## config.mk

```make
export PLATFORM = ihp-sg13g2
export DESIGN_NAME = wb_sram_responder_flat
export DESIGN_NICKNAME = d
export VERILOG_FILES = /design/src/rtl/wb_sram_responder_if.sv /design/src/rtl/wb_sram_responder.sv /design/src/flat_wrapper.sv
export SDC_FILE = /design/constraint.sdc
export NUM_CORES = 1
export LEC_CHECK = 0
export BUFFER_PORTS_ARGS = -buffer_cell sg13g2_buf_2
export CAP_MARGIN = 5
export CORE_UTILIZATION = 25
export DETAILED_ROUTE_END_ITERATION = 10
export PLACE_DENSITY = 0.49
export SETUP_SLACK_MARGIN = 0.5
export SLEW_MARGIN = 20
export SYNTH_ARGS = -nofsm -noshare
export SYNTH_HDL_FRONTEND = slang
export SYNTH_SLANG_ARGS = --single-unit
```

## constraint.sdc

```tcl
create_clock -name wb_clk_i -period 1.3 [get_ports wb_clk_i]
set_input_delay 0.065 -clock wb_clk_i [delete_from_list [all_inputs] [get_ports wb_clk_i]]
set_output_delay 0.065 -clock wb_clk_i [all_outputs]
set_load 0.01 [all_outputs]
```

## src/rtl/wb_sram_responder_if.sv

```systemverilog
// Wishbone slave-side bus bundle for wb_sram_responder.
// The master raises cyc/stb with we/sel/adr/dat; the slave answers with a one-cycle ack and registered read data.
interface wb_sram_responder_if;
    logic        wbs_stb_i;
    logic        wbs_cyc_i;
    logic        wbs_we_i;
    logic [3:0]  wbs_sel_i;
    logic [31:0] wbs_dat_i;
    logic [31:0] wbs_adr_i;
    logic        wbs_ack_o;
    logic [31:0] wbs_dat_o;

    modport slave (
        input  wbs_stb_i, wbs_cyc_i, wbs_we_i, wbs_sel_i, wbs_dat_i, wbs_adr_i,
        output wbs_ack_o, wbs_dat_o
    );

    modport master (
        output wbs_stb_i, wbs_cyc_i, wbs_we_i, wbs_sel_i, wbs_dat_i, wbs_adr_i,
        input  wbs_ack_o, wbs_dat_o
    );
endinterface

```

## src/rtl/wb_sram_responder.sv

```systemverilog
// Wishbone slave bridging single-word transfers onto a synchronous SRAM macro port.
// Every output is a flop; the FSM state is visible on o_dbg_state.
module wb_sram_responder #(
    parameter int ADDR_W       = 8,
    parameter int READ_LATENCY = 1
) (
    input  logic                wb_clk_i,
    input  logic                wb_rst_i,
    wb_sram_responder_if.slave  wbs,
    output logic                sram_csb0,
    output logic                sram_web0,
    output logic [3:0]          sram_wmask0,
    output logic [ADDR_W-1:0]   sram_addr0,
    output logic [31:0]         sram_din0,
    input  logic [31:0]         sram_dout0,
    output logic [1:0]          o_dbg_state
);

    typedef enum logic [1:0] {IDLE, ACCESS, WAIT, ACK} state_t;

    localparam logic [2:0] LAST_WAIT = 3'(READ_LATENCY - 1);

    state_t      r_state;
    state_t      w_next;
    logic        r_we;
    logic [2:0]  r_cnt;
    logic        w_req;
    logic        w_accept;
    logic        w_capture;
    logic        w_unused;

    assign w_req     = wbs.wbs_cyc_i & wbs.wbs_stb_i;
    assign w_accept  = (r_state == IDLE) && (w_next == ACCESS);
    assign w_capture = (r_state == WAIT) && (w_next == ACK);
    assign o_dbg_state = r_state;
    // Byte offset and bits above the window belong to the address mux.
    assign w_unused  = &{1'b0, wbs.wbs_adr_i[31:ADDR_W+2], wbs.wbs_adr_i[1:0]};

    always_comb begin
        w_next = r_state;
        case (r_state)
            IDLE:    if (w_req) w_next = ACCESS;
            ACCESS:  w_next = r_we ? ACK : WAIT;
            WAIT: begin
                if (!wbs.wbs_cyc_i)          w_next = IDLE;
                else if (r_cnt == LAST_WAIT) w_next = ACK;
            end
            ACK:     w_next = IDLE;
            default: w_next = IDLE;
        endcase
    end

    always_ff @(posedge wb_clk_i) begin
        if (wb_rst_i) begin
            r_state       <= IDLE;
            r_we          <= 1'b0;
            r_cnt         <= '0;
            wbs.wbs_ack_o <= 1'b0;
            wbs.wbs_dat_o <= '0;
            sram_csb0     <= 1'b1;
            sram_web0     <= 1'b1;
            sram_wmask0   <= 4'b0000;
            sram_addr0    <= '0;
            sram_din0     <= '0;
        end else begin
            r_state       <= w_next;
            wbs.wbs_ack_o <= (w_next == ACK);
            r_cnt         <= (r_state == WAIT) ? r_cnt + 3'd1 : 3'd0;
            // ACCESS is only ever entered from IDLE, so the live bus inputs are the request.
            sram_csb0     <= ~w_accept;
            sram_web0     <= w_accept ? ~wbs.wbs_we_i : 1'b1;
            sram_wmask0   <= (w_accept && wbs.wbs_we_i) ? wbs.wbs_sel_i : 4'b0000;
            if (w_accept) begin
                r_we       <= wbs.wbs_we_i;
                sram_addr0 <= wbs.wbs_adr_i[ADDR_W+1:2];
                sram_din0  <= wbs.wbs_dat_i;
            end
            if (w_capture) wbs.wbs_dat_o <= sram_dout0;
        end
    end

endmodule
```

## src/flat_wrapper.sv

```systemverilog
// flat-port wrapper written by rule: the top's interface ports become plain ports
module wb_sram_responder_flat 
#(
    parameter int ADDR_W       = 8,
    parameter int READ_LATENCY = 1
)
  (wb_clk_i, wb_rst_i, sram_csb0, sram_web0, sram_wmask0, sram_addr0, sram_din0, sram_dout0, o_dbg_state, wbs_wbs_stb_i, wbs_wbs_cyc_i, wbs_wbs_we_i, wbs_wbs_sel_i, wbs_wbs_dat_i, wbs_wbs_adr_i, wbs_wbs_ack_o, wbs_wbs_dat_o);
  wb_sram_responder_if wbs_i ();
  input  logic wb_clk_i;
  input  logic wb_rst_i;
  output logic sram_csb0;
  output logic sram_web0;
  output logic [3:0] sram_wmask0;
  output logic [ADDR_W-1:0] sram_addr0;
  output logic [31:0] sram_din0;
  input  logic [31:0] sram_dout0;
  output logic [1:0] o_dbg_state;
  input wire logic [$bits(wbs_i.wbs_stb_i)-1:0] wbs_wbs_stb_i;
  input wire logic [$bits(wbs_i.wbs_cyc_i)-1:0] wbs_wbs_cyc_i;
  input wire logic [$bits(wbs_i.wbs_we_i)-1:0] wbs_wbs_we_i;
  input wire logic [$bits(wbs_i.wbs_sel_i)-1:0] wbs_wbs_sel_i;
  input wire logic [$bits(wbs_i.wbs_dat_i)-1:0] wbs_wbs_dat_i;
  input wire logic [$bits(wbs_i.wbs_adr_i)-1:0] wbs_wbs_adr_i;
  output wire logic [$bits(wbs_i.wbs_ack_o)-1:0] wbs_wbs_ack_o;
  output wire logic [$bits(wbs_i.wbs_dat_o)-1:0] wbs_wbs_dat_o;
  assign wbs_i.wbs_stb_i = wbs_wbs_stb_i;
  assign wbs_i.wbs_cyc_i = wbs_wbs_cyc_i;
  assign wbs_i.wbs_we_i = wbs_wbs_we_i;
  assign wbs_i.wbs_sel_i = wbs_wbs_sel_i;
  assign wbs_i.wbs_dat_i = wbs_wbs_dat_i;
  assign wbs_i.wbs_adr_i = wbs_wbs_adr_i;
  assign wbs_wbs_ack_o = wbs_i.wbs_ack_o;
  assign wbs_wbs_dat_o = wbs_i.wbs_dat_o;
  wb_sram_responder #(.ADDR_W(ADDR_W), .READ_LATENCY(READ_LATENCY)) u_core (.wb_clk_i(wb_clk_i), .wb_rst_i(wb_rst_i), .wbs(wbs_i), .sram_csb0(sram_csb0), .sram_web0(sram_web0), .sram_wmask0(sram_wmask0), .sram_addr0(sram_addr0), .sram_din0(sram_din0), .sram_dout0(sram_dout0), .o_dbg_state(o_dbg_state));
endmodule
```

**Yosys cells after proc, flatten, opt, wreduce, memory -nomap -nowiden**

Index checks and enable logic that the tools add are counted.
Widths: inputs -> output; s select.

- Add/subtract/negate cells: 1
- Multipliers: 0
- Div/mod/pow operators: 0
- Magnitude comparators: 0
- Equal/unequal tests: 5
- Shift-type cells: 0
- Multiplexer cells: 5
- Bitwise logic cells: 5
- Reductions and logical operators: 8

Operators with widths:

| cell | count |
|---|---|
| $pmux 2 s4 | 1 |
| $eq 2x2->1 const B | 3 |
| $mux 2 | 3 |
| $reduce_or 2->1 | 3 |
| $eq 2x1->1 const B | 2 |
| $not 1->1 | 4 |
| $add 3x1->3 const B | 1 |
| $logic_and 1x1->1 | 3 |
| $logic_not 3->1 | 1 |
| $logic_not 2->1 | 1 |
| $and 1x1->1 | 1 |
| $mux 1 | 1 |

- Register bits after elaboration: 85
- Bits in latches: 0
- RAM bits: 0
- Memory bits (read-only): 0
- Input port bits: 105
- Output and inout port bits: 81
- Word-level logic and storage cells: 34
- Memories: 0

**Longest topological paths before layout**

Gate-level depths: netlist of run 1.

- Word-level depth: 9
- Gate-level depth with buffers: 6

**Least setup slack after synthesis of run 1**

No wires, ideal clock.

- Path kind: flip-flop to flip-flop
- Start: register u_core.r_state[0] (netlist: u_core.o_dbg_state[0])
- End: register u_core.wbs.wbs_dat_o[10] (netlist name)
- Arrival time: 855 ps
- Data required time: 1178 ps
- Path slack: 324 ps
- Cell stages (with the launch flop): 6
- Path buffers: 2
- Period minus slack after synthesis: 976 ps
- Cell sequence: dfrbpq_1 nor4_2 nor2b_2 buf_8 buf_16 mux2_1

- Longest elaborated chain between the ends: 5

Ends and longest elaborated chain:

| item | line | source |
|---|---|---|
| from (decl) | wb_sram_responder.sv:23 | `state_t r_state;` |
| from (signal assigned) | wb_sram_responder.sv:66 | `r_state <= w_next;` |
| $mux 2 | wb_sram_responder.sv:46 | `else if (r_cnt == LAST_WAIT) w_next = ACK;` |
| $mux 2 | wb_sram_responder.sv:45 | `if (!wbs.wbs_cyc_i) w_next = IDLE;` |
| $pmux 2 s4 | wb_sram_responder.sv:41 | `case (r_state)` |
| $eq 2x2->1 | wb_sram_responder.sv:34 | `assign w_capture = (r_state == WAIT) && (w_next == ACK);` |
| $logic_and 1x1->1 (*) | wb_sram_responder.sv:34 |  |

Every way passes the cells marked *; elsewhere a longest branch is shown, timed or not.
A chain may end at the register's enable or synchronous reset.

**Final worst setup path of run 1**

- Start: register u_core.r_cnt[1]
- End: register u_core.r_state[0] (netlist: u_core.o_dbg_state[0])

- Longest elaborated chain between the ends: 4

Ends and longest elaborated chain:

| item | line | source |
|---|---|---|
| from (decl) | wb_sram_responder.sv:26 | `logic [2:0] r_cnt;` |
| from (signal assigned) | wb_sram_responder.sv:68 | `r_cnt <= (r_state == WAIT) ? r_cnt + 3'd1 : 3'd0;` |
| $logic_not 3->1 | wb_sram_responder.sv:46 |  |
| $mux 2 | wb_sram_responder.sv:46 |  |
| $mux 2 | wb_sram_responder.sv:45 |  |
| $pmux 2 s4 | wb_sram_responder.sv:41 |  |

No other way between the ends.

==> impl_metrics.yaml, run 1 <==
timing:
  fin_crit_sh: 0.8002
  fmax_mhz: 961.2
  slew_headroom: 0.9310
  rsz0062_at_grt: "yes"
  hold_violations: 0
  fin_skew_ns: 0.002664
  fanout_violations: 1
  setup_viol: 0
  drv_slew: 0
  period_needed_ns: 1.040
  worst_pin_slew_ns: 0.1730
  tns_ns: 0
  final.setup.worst_slack_ns: 0.2597
floorplanning:
  num_rows: 44
  die_w_um: 204.1
  initial_utilization: 0.2551
  taps: 0
  coreArea_mm2: 0.02802
  fp.dieArea_mm2: 0.04165
  ioPinCount: 186
  die_h_um: 204.1
pwr:
  p_comb_frac: 0.092
  power_uw: 7118
  leakagePower_uw: 1.112
  clkPwrFrac: 0.391
  seqPwrFrac: 0.517
  swShare: 0.1654
  p_int_uw: 5940
  ir_drop_mv: 6.904
  p_switching_uw: 1177
  power-per-cell-area_mw_per_mm2: 613.4
layout:
  drive_gt1_frac: 0.3156
  final-instance-count-excl-fill: 732
  syn_to_final_growth_pct: 62.38
  finalNetCount: 824
  diodes: 0
  fillCellCount: 1752
clock_tree:
  cts.sinks: 85
  cts_tree: "done"
  cts_root_buf: "buf_8"
  htree_levels: 4
  clk_latency_ns: 0.30
  clk_pin_slew_ns: 0.03
  cts-buffers-inserted: 17
  cts_max_path_buffers: 2
grt:
  overflow: 0
  grt_use_total: 0.05652
  grt_pass1_vias: 3895
  antenna_found_initial: 0
  grt_max_degree: 17
  grt_first_pass_wirelength_um: 26450
routing:
  firstDrtPassIters: 4
  drtIter0Drc: 102
  post_drt_wl_per_cell_um: 23.44
  wl_um: 17160
  antenna_left: 0
  drc: 0
  wl_metal4_um: 201
  vias_per_cell: 4.799
  dr_total_vias: 3513
  drt-metal2-wl_um: 8365
  wl_metal3_um: 8592
placement:
  port_buffers: 161
  dpl_worst_slack_ns: 0.1829
  routabilityCongestion: 0.5485
  placed_cells: 628
  hpwl_um: 13030
synth:
  synth.top_cells.by_area: "dfrbpq_1, mux2_1, nor2b_1"
  yosysSeqAreaShare: 0.5826
  synth_top_flop_cell: "dfrbpq_1"
  yosysTopAreaCell: "dfrbpq_1"
  syn_area_per_cell_um2: 19.42
  yosys_register_bits: 85
  synth_cell_type_count: 28
  synth_area_mm2: 0.007147
  synth_top_area_frac: 0.5826
  synthCells: 368
  yosys-top-cells-count: "dfrbpq_1, nor2b_1, inv_1, o21ai_1, nand4_1"
  ys_warn_count: 1
  synth_most_common_cell: "dfrbpq_1"
setup_path:
  cp-endpoint: "u_core.o_dbg_state[0]"
  critPathArrivalTime_ns: 1.21
  r2r_cells: 9
  worst_r2r_endpoint: "u_core.o_dbg_state[0]"
  slowest_stage: "dfrbpq_2"
  required_ns: 1.47
  cp-startpoint: "u_core.r_cnt[1]"
  crit_path_end_kind: "register"
  reg2reg_from: "u_core.r_cnt[1]"
  cp_slowest_stage_delay_ns: 0.19
  rrSetupSlack_ns: 0.26
  cp_cell_sequence: "nor4_2 > buf_1 > buf_1 > buf_1 > buf_1 > buf_1 > buf_1 > nand2b_1 > a21oi_1"
  path_class: "register to register"
  cp-start-kind: "register"
  crit_fanout: 2
  critPathMostFrequentCell: "buf_1"
run:
  maxCapViolCount: 0
run_status:
  status: "finished, violations left"
  violations: "max-fanout violations"
hold_path:
  hold_class: "primary input to register"
-- timing repair --
| action | CTS | global route |
|---|---|---|
| pin swaps | 23 | 10 |
| setup buffers | 25 | 1 |
| resized for setup | 70 | 4 |
| hold buffers | 46 | 0 |
| endpoints found under the setup margin | 79 | 86 |
| hold endpoints to repair | 49 | 0 |
-- layout make-up --
class	count	area, um^2	area share
clock buffer	21	778.4	0.06707
multi-input combinational	210	2335	0.2012
sequential	85	4173	0.3596
tie	85	616.9	0.05316
timing repair buffer	279	3418	0.2946
clock inverter	11	59.88	0.005159
inverter	41	223.2	0.01923
-- state kept, by name, summed over array words and instances (netlist names) --
name / cells
u_core.o_dbg_state: 2
u_core.wbs.wbs_ack_o: 1
u_core.sram_csb0: 1
u_core.wbs.wbs_dat_o: 32
u_core.sram_addr0: 8
u_core.r_cnt: 3
u_core.sram_din0: 32
u_core.sram_web0: 1
u_core.r_we: 1
u_core.sram_wmask0: 4
-- power by group through the flow --
stage / clock (uW) / sequential (uW) / combinational [uW]
floorplan: 0 / 3720 / 234
global placement: 0 / 3710 / 439
detailed placement: 0 / 3710 / 443
CTS: 2870 / 3680 / 646
global route: 2980 / 3690 / 712
finish: 2780 / 3680 / 657
-- kinds of logic (layout without fill, tap and decap cells) --
| family | after synthesis | count (layout) | share of synthesized area |
|---|---|---|---|
| multiplexers | 33 | 33 | 0.08378 |
| AO/OA/AOI/OAI | 46 | 46 | 0.05915 |
| AND/OR/NAND/NOR | 129 | 129 | 0.1767 |
| other | 1 | 85 | 0.001015 |
| flip-flops | 85 | 85 | 0.5826 |
| XOR/XNOR | 2 | 2 | 0.004062 |
| buffers and inverters | 72 | 352 | 0.09266 |
-- layout by cell type (no fill, tap or decap) --
cell type      synthesis  final
a21o_1                 1      1
a21oi_1                3      3
a22oi_1                1      1
and2_1                 1      1
and3_1                 4      4
buf_1                 14     38
buf_16                 3     26
buf_2                  7    171
buf_4                  3      1
buf_8                  4     18
dfrbpq_1              85     80
dfrbpq_2               0      5
dlygate4sd3_1          0     46
inv_1                 41     52
mux2_1                33     33
nand2_1                5      4
nand2_2                1      2
nand2b_1               1      1
nand3_1                1      1
nand4_1               40     40
nor2_1                 6      2
nor2_2                 0      4
nor2b_1               66     65
nor2b_2                1      2
nor3_2                 1      1
nor4_2                 1      1
o21ai_1               41     41
or2_1                  1      1
tiehi                  1     85
xnor2_1                1      1
xor2_1                 1      1
-- worst min path at each step --
stage | start | cells after the start | endpoint
floorplan | wbs_wbs_we_i | 1 | u_core.sram_web0
global placement | wbs_wbs_sel_i[0] | 2 | u_core.sram_wmask0[0]
detailed placement | wbs_wbs_sel_i[2] | 2 | u_core.sram_wmask0[2]
CTS | sram_dout0[27] | 3 | u_core.wbs.wbs_dat_o[27]
global route | sram_dout0[2] | 3 | u_core.wbs.wbs_dat_o[2]
finish | wbs_wbs_stb_i | 3 | u_core.sram_din0[6]
-- metrics by stage --
step	util	hold slack, ns	cell area (um^2)
floorplan	-	0.1293	7775
global placement	0.3280	0.2252	9192
detailed placement	0.3280	0.2285	9192
CTS	0.4117	0.006093	11540
global route	0.4141	0.003614	11600
finish	0.4141	0.02640	11600
-- routing by layer --
layer / up-vias / share of wire / track usage
Metal1: 1942 / - / -
Metal2: 1531 / 0.49 / 0.1270
Metal3: 40 / 0.50 / 0.1013
Metal4: 0 / 0.012 / 0
Metal5: - / 0 / 0
-- critical path, delay by kind of cell, from the launching register on --
kind                   cells  cell delay [ns]
AOI/OAI and AO/OA          1             0.07
buffers and inverters      6             0.43
DFF                        1             0.19
and+or+nand+nor            2             0.22
No activity file was read; power rests on OpenSTA's default activity.
==> run 2, diff against run 1 <==
clock period = 1.1 ns   (was 1.3 ns; I/O delays follow)
==> run 2 against run 1 <==
  * The run still ends with max-fanout violations unresolved
  * Core utilization grew 4.2 points
  * Design area increased by 10%
  * Sequential share of layout area shrank 2.8 points
  * First-iteration DRC count is 30% higher
  * Highest routed layer unchanged
  * Critical path depth shrank 1
  * Sequential cell count unchanged
  * Fmax is 5.9% higher
  * Routed wire length rose by 10%
  * Total power is 20% higher
  * Combinational power increased by 37%
  * Count of clock-buffer cells in the layout unchanged
==> impl_metrics.yaml, run 2 (synthesized netlist as in run 1, its figures left out) <==
layout:
  drive_gt1_frac: 0.3313
  mostFrequentLayoutCell: "buf_2"
  syn_to_final_growth_pct: 78.90
  finalNetCount: 901
  regArea_mm2: 0.004240
  diodes: 0
  top_regs: "u_core.sram_din0 x32, u_core.wbs.wbs_dat_o x32, u_core.sram_addr0 x8"
  multi_input_area_mm2: 0.002339
  final_cell_mix: "buf_2, buf_1, tiehi, nor2b_1, dlygate4sd3_1"
  fillCellCount: 1683
grt:
  grt_max_degree: 17
  grt_first_pass_wirelength_um: 27460
  antenna_found_initial: 0
  grt_use_total: 0.05929
  grt_pass1_vias: 4112
  overflow: 0
setup_path:
  worst_r2r_endpoint: "u_core.o_dbg_state[0]"
  reg2reg_from: "u_core.r_cnt[0]"
  cp-start-kind: "register"
  crit_fanout: 2
  critPathArrivalTime_ns: 1.16
  required_ns: 1.28
  rrSetupSlack_ns: 0.12
  r2r_cells: 8
  path_class: "register to register"
  crit_path_end_kind: "register"
pwr:
  power_uw: 8554
  ir_drop_mv: 8.532
  leakagePower_uw: 1.071
  power-per-cell-area_mw_per_mm2: 669.0
timing:
  fanout_violations: 1
  hold_violations: 0
  tns_ns: 0
  fin_crit_sh: 0.8929
  period_needed_ns: 0.9822
  fmax_mhz: 1018
  setup_viol: 0
  slew_headroom: 0.9156
  drv_slew: 0
  worst_pin_slew_ns: 0.2116
  rsz0062_at_grt: "yes"
  fin_skew_ns: 0.01047
routing:
  drtIter0Drc: 133
  firstDrtPassIters: 4
  vias_per_cell: 4.658
  drt-metal2-wl_um: 9930
  drc: 0
  wl_metal3_um: 8768
  antenna_left: 0
  dr_total_vias: 3768
  post_drt_wl_per_cell_um: 23.36
  wl_metal4_um: 196
  wl_um: 18900
  highest_layer: "Metal4"
floorplanning:
  taps: 0
  die_h_um: 204.1
  num_rows: 44
  ioPinCount: 186
  initial_utilization: 0.2551
  coreArea_mm2: 0.02802
  fp.dieArea_mm2: 0.04165
  die_w_um: 204.1
clock_tree:
  clk_pin_slew_ns: 0.03
  cts.sinks: 85
  cts_root_buf: "buf_8"
  htree_levels: 4
  cts_max_path_buffers: 2
  cts-buffers-inserted: 17
  clk_latency_ns: 0.30
  cts_tree: "done"
hold_path:
  hold_class: "primary input to register"
  hold_depth: 3
  worstHoldEndpoint: "u_core.wbs.wbs_dat_o[30]"
  hp-start: "sram_dout0[30]"
placement:
  hpwl_um: 12980
  port_buffers: 161
  routabilityCongestion: 0.5627
run_status:
  status: "finished, violations left"
  violations: "max-fanout violations"
run:
  maxCapViolCount: 0
## run 2: cell types whose count changed in the layout (fill, tap and decap cells not counted), sizes merged
| cell | delta |
|---|---|
| dlygate4sd3 | +18 |
| buf | +59 |
## run 2: critical path, cell delays in order, from the launching register on
cell and delay [ns]:
dfrbpq_2 0.18, nor4_2 0.14, buf_1 0.10, buf_1 0.07
buf_1 0.07, buf_1 0.07, buf_1 0.07, nand2b_1 0.08
a21oi_1 0.08
## run 2: per-stage QoR
step           setup WS [ns]  cell area [um^2]    util  hold slack [ns]  instances
5_1_grt              0.05003             12790  0.4563        0.0007098        809
4_1_cts               0.1316             12020  0.4290         0.001832        787
3_3_place_gp         0.04147              9243  0.3298           0.2156        632
6_report              0.1178             12790  0.4563          0.01928        809
2_1_floorplan         0.1931              7784       -           0.1240        452
3_5_place_dp         0.03179              9243  0.3298           0.2168        632
## run 2: routing by layer
metal / track usage / vias to the layer above
Metal1: - / 2084
Metal2: 0.1351 / 1637
Metal3: 0.1047 / 47
Metal4: 0 / 0
Metal5: 0 / -
## run 2: power by group
group          internal [uW]  switching, uW
clock                   2250           1030
sequential              4330           43.0
combinational            552            347
## run 2: timing repair
action                                  in CTS  in global routing
endpoints found under the setup margin     166                166
gates resized for setup                     76                 62
pin swaps                                   26                  9
hold endpoints to repair                    57                  7
hold buffers                                57                  7
setup buffers                               66                 15
## run 2: worst max-delay path by stage
stage | startpoint | endpoint | slack, ns | cells past startpoint
after floorplan | u_core.r_cnt[1] | u_core.wbs.wbs_dat_o[10] | 0.19 | 5
after detailed placement | u_core.r_cnt[0] | u_core.wbs.wbs_dat_o[26] | 0.03 | 5
after global routing | u_core.r_cnt[2] | u_core.wbs.wbs_ack_o | 0.05 | 8
after global placement | u_core.r_cnt[0] | u_core.wbs.wbs_dat_o[27] | 0.04 | 5
final | u_core.r_cnt[0] | u_core.o_dbg_state[0] | 0.12 | 8
after CTS | u_core.r_cnt[0] | u_core.wbs.wbs_dat_o[26] | 0.13 | 5
## run 2: area by class of cell
class / count / area share
timing repair buffer: 356 / 0.3542
sequential: 85 / 0.3316
multi-input combinational: 210 / 0.1829
clock buffer: 21 / 0.06088
tie: 85 / 0.04825
inverter: 41 / 0.01745
clock inverter: 11 / 0.004683
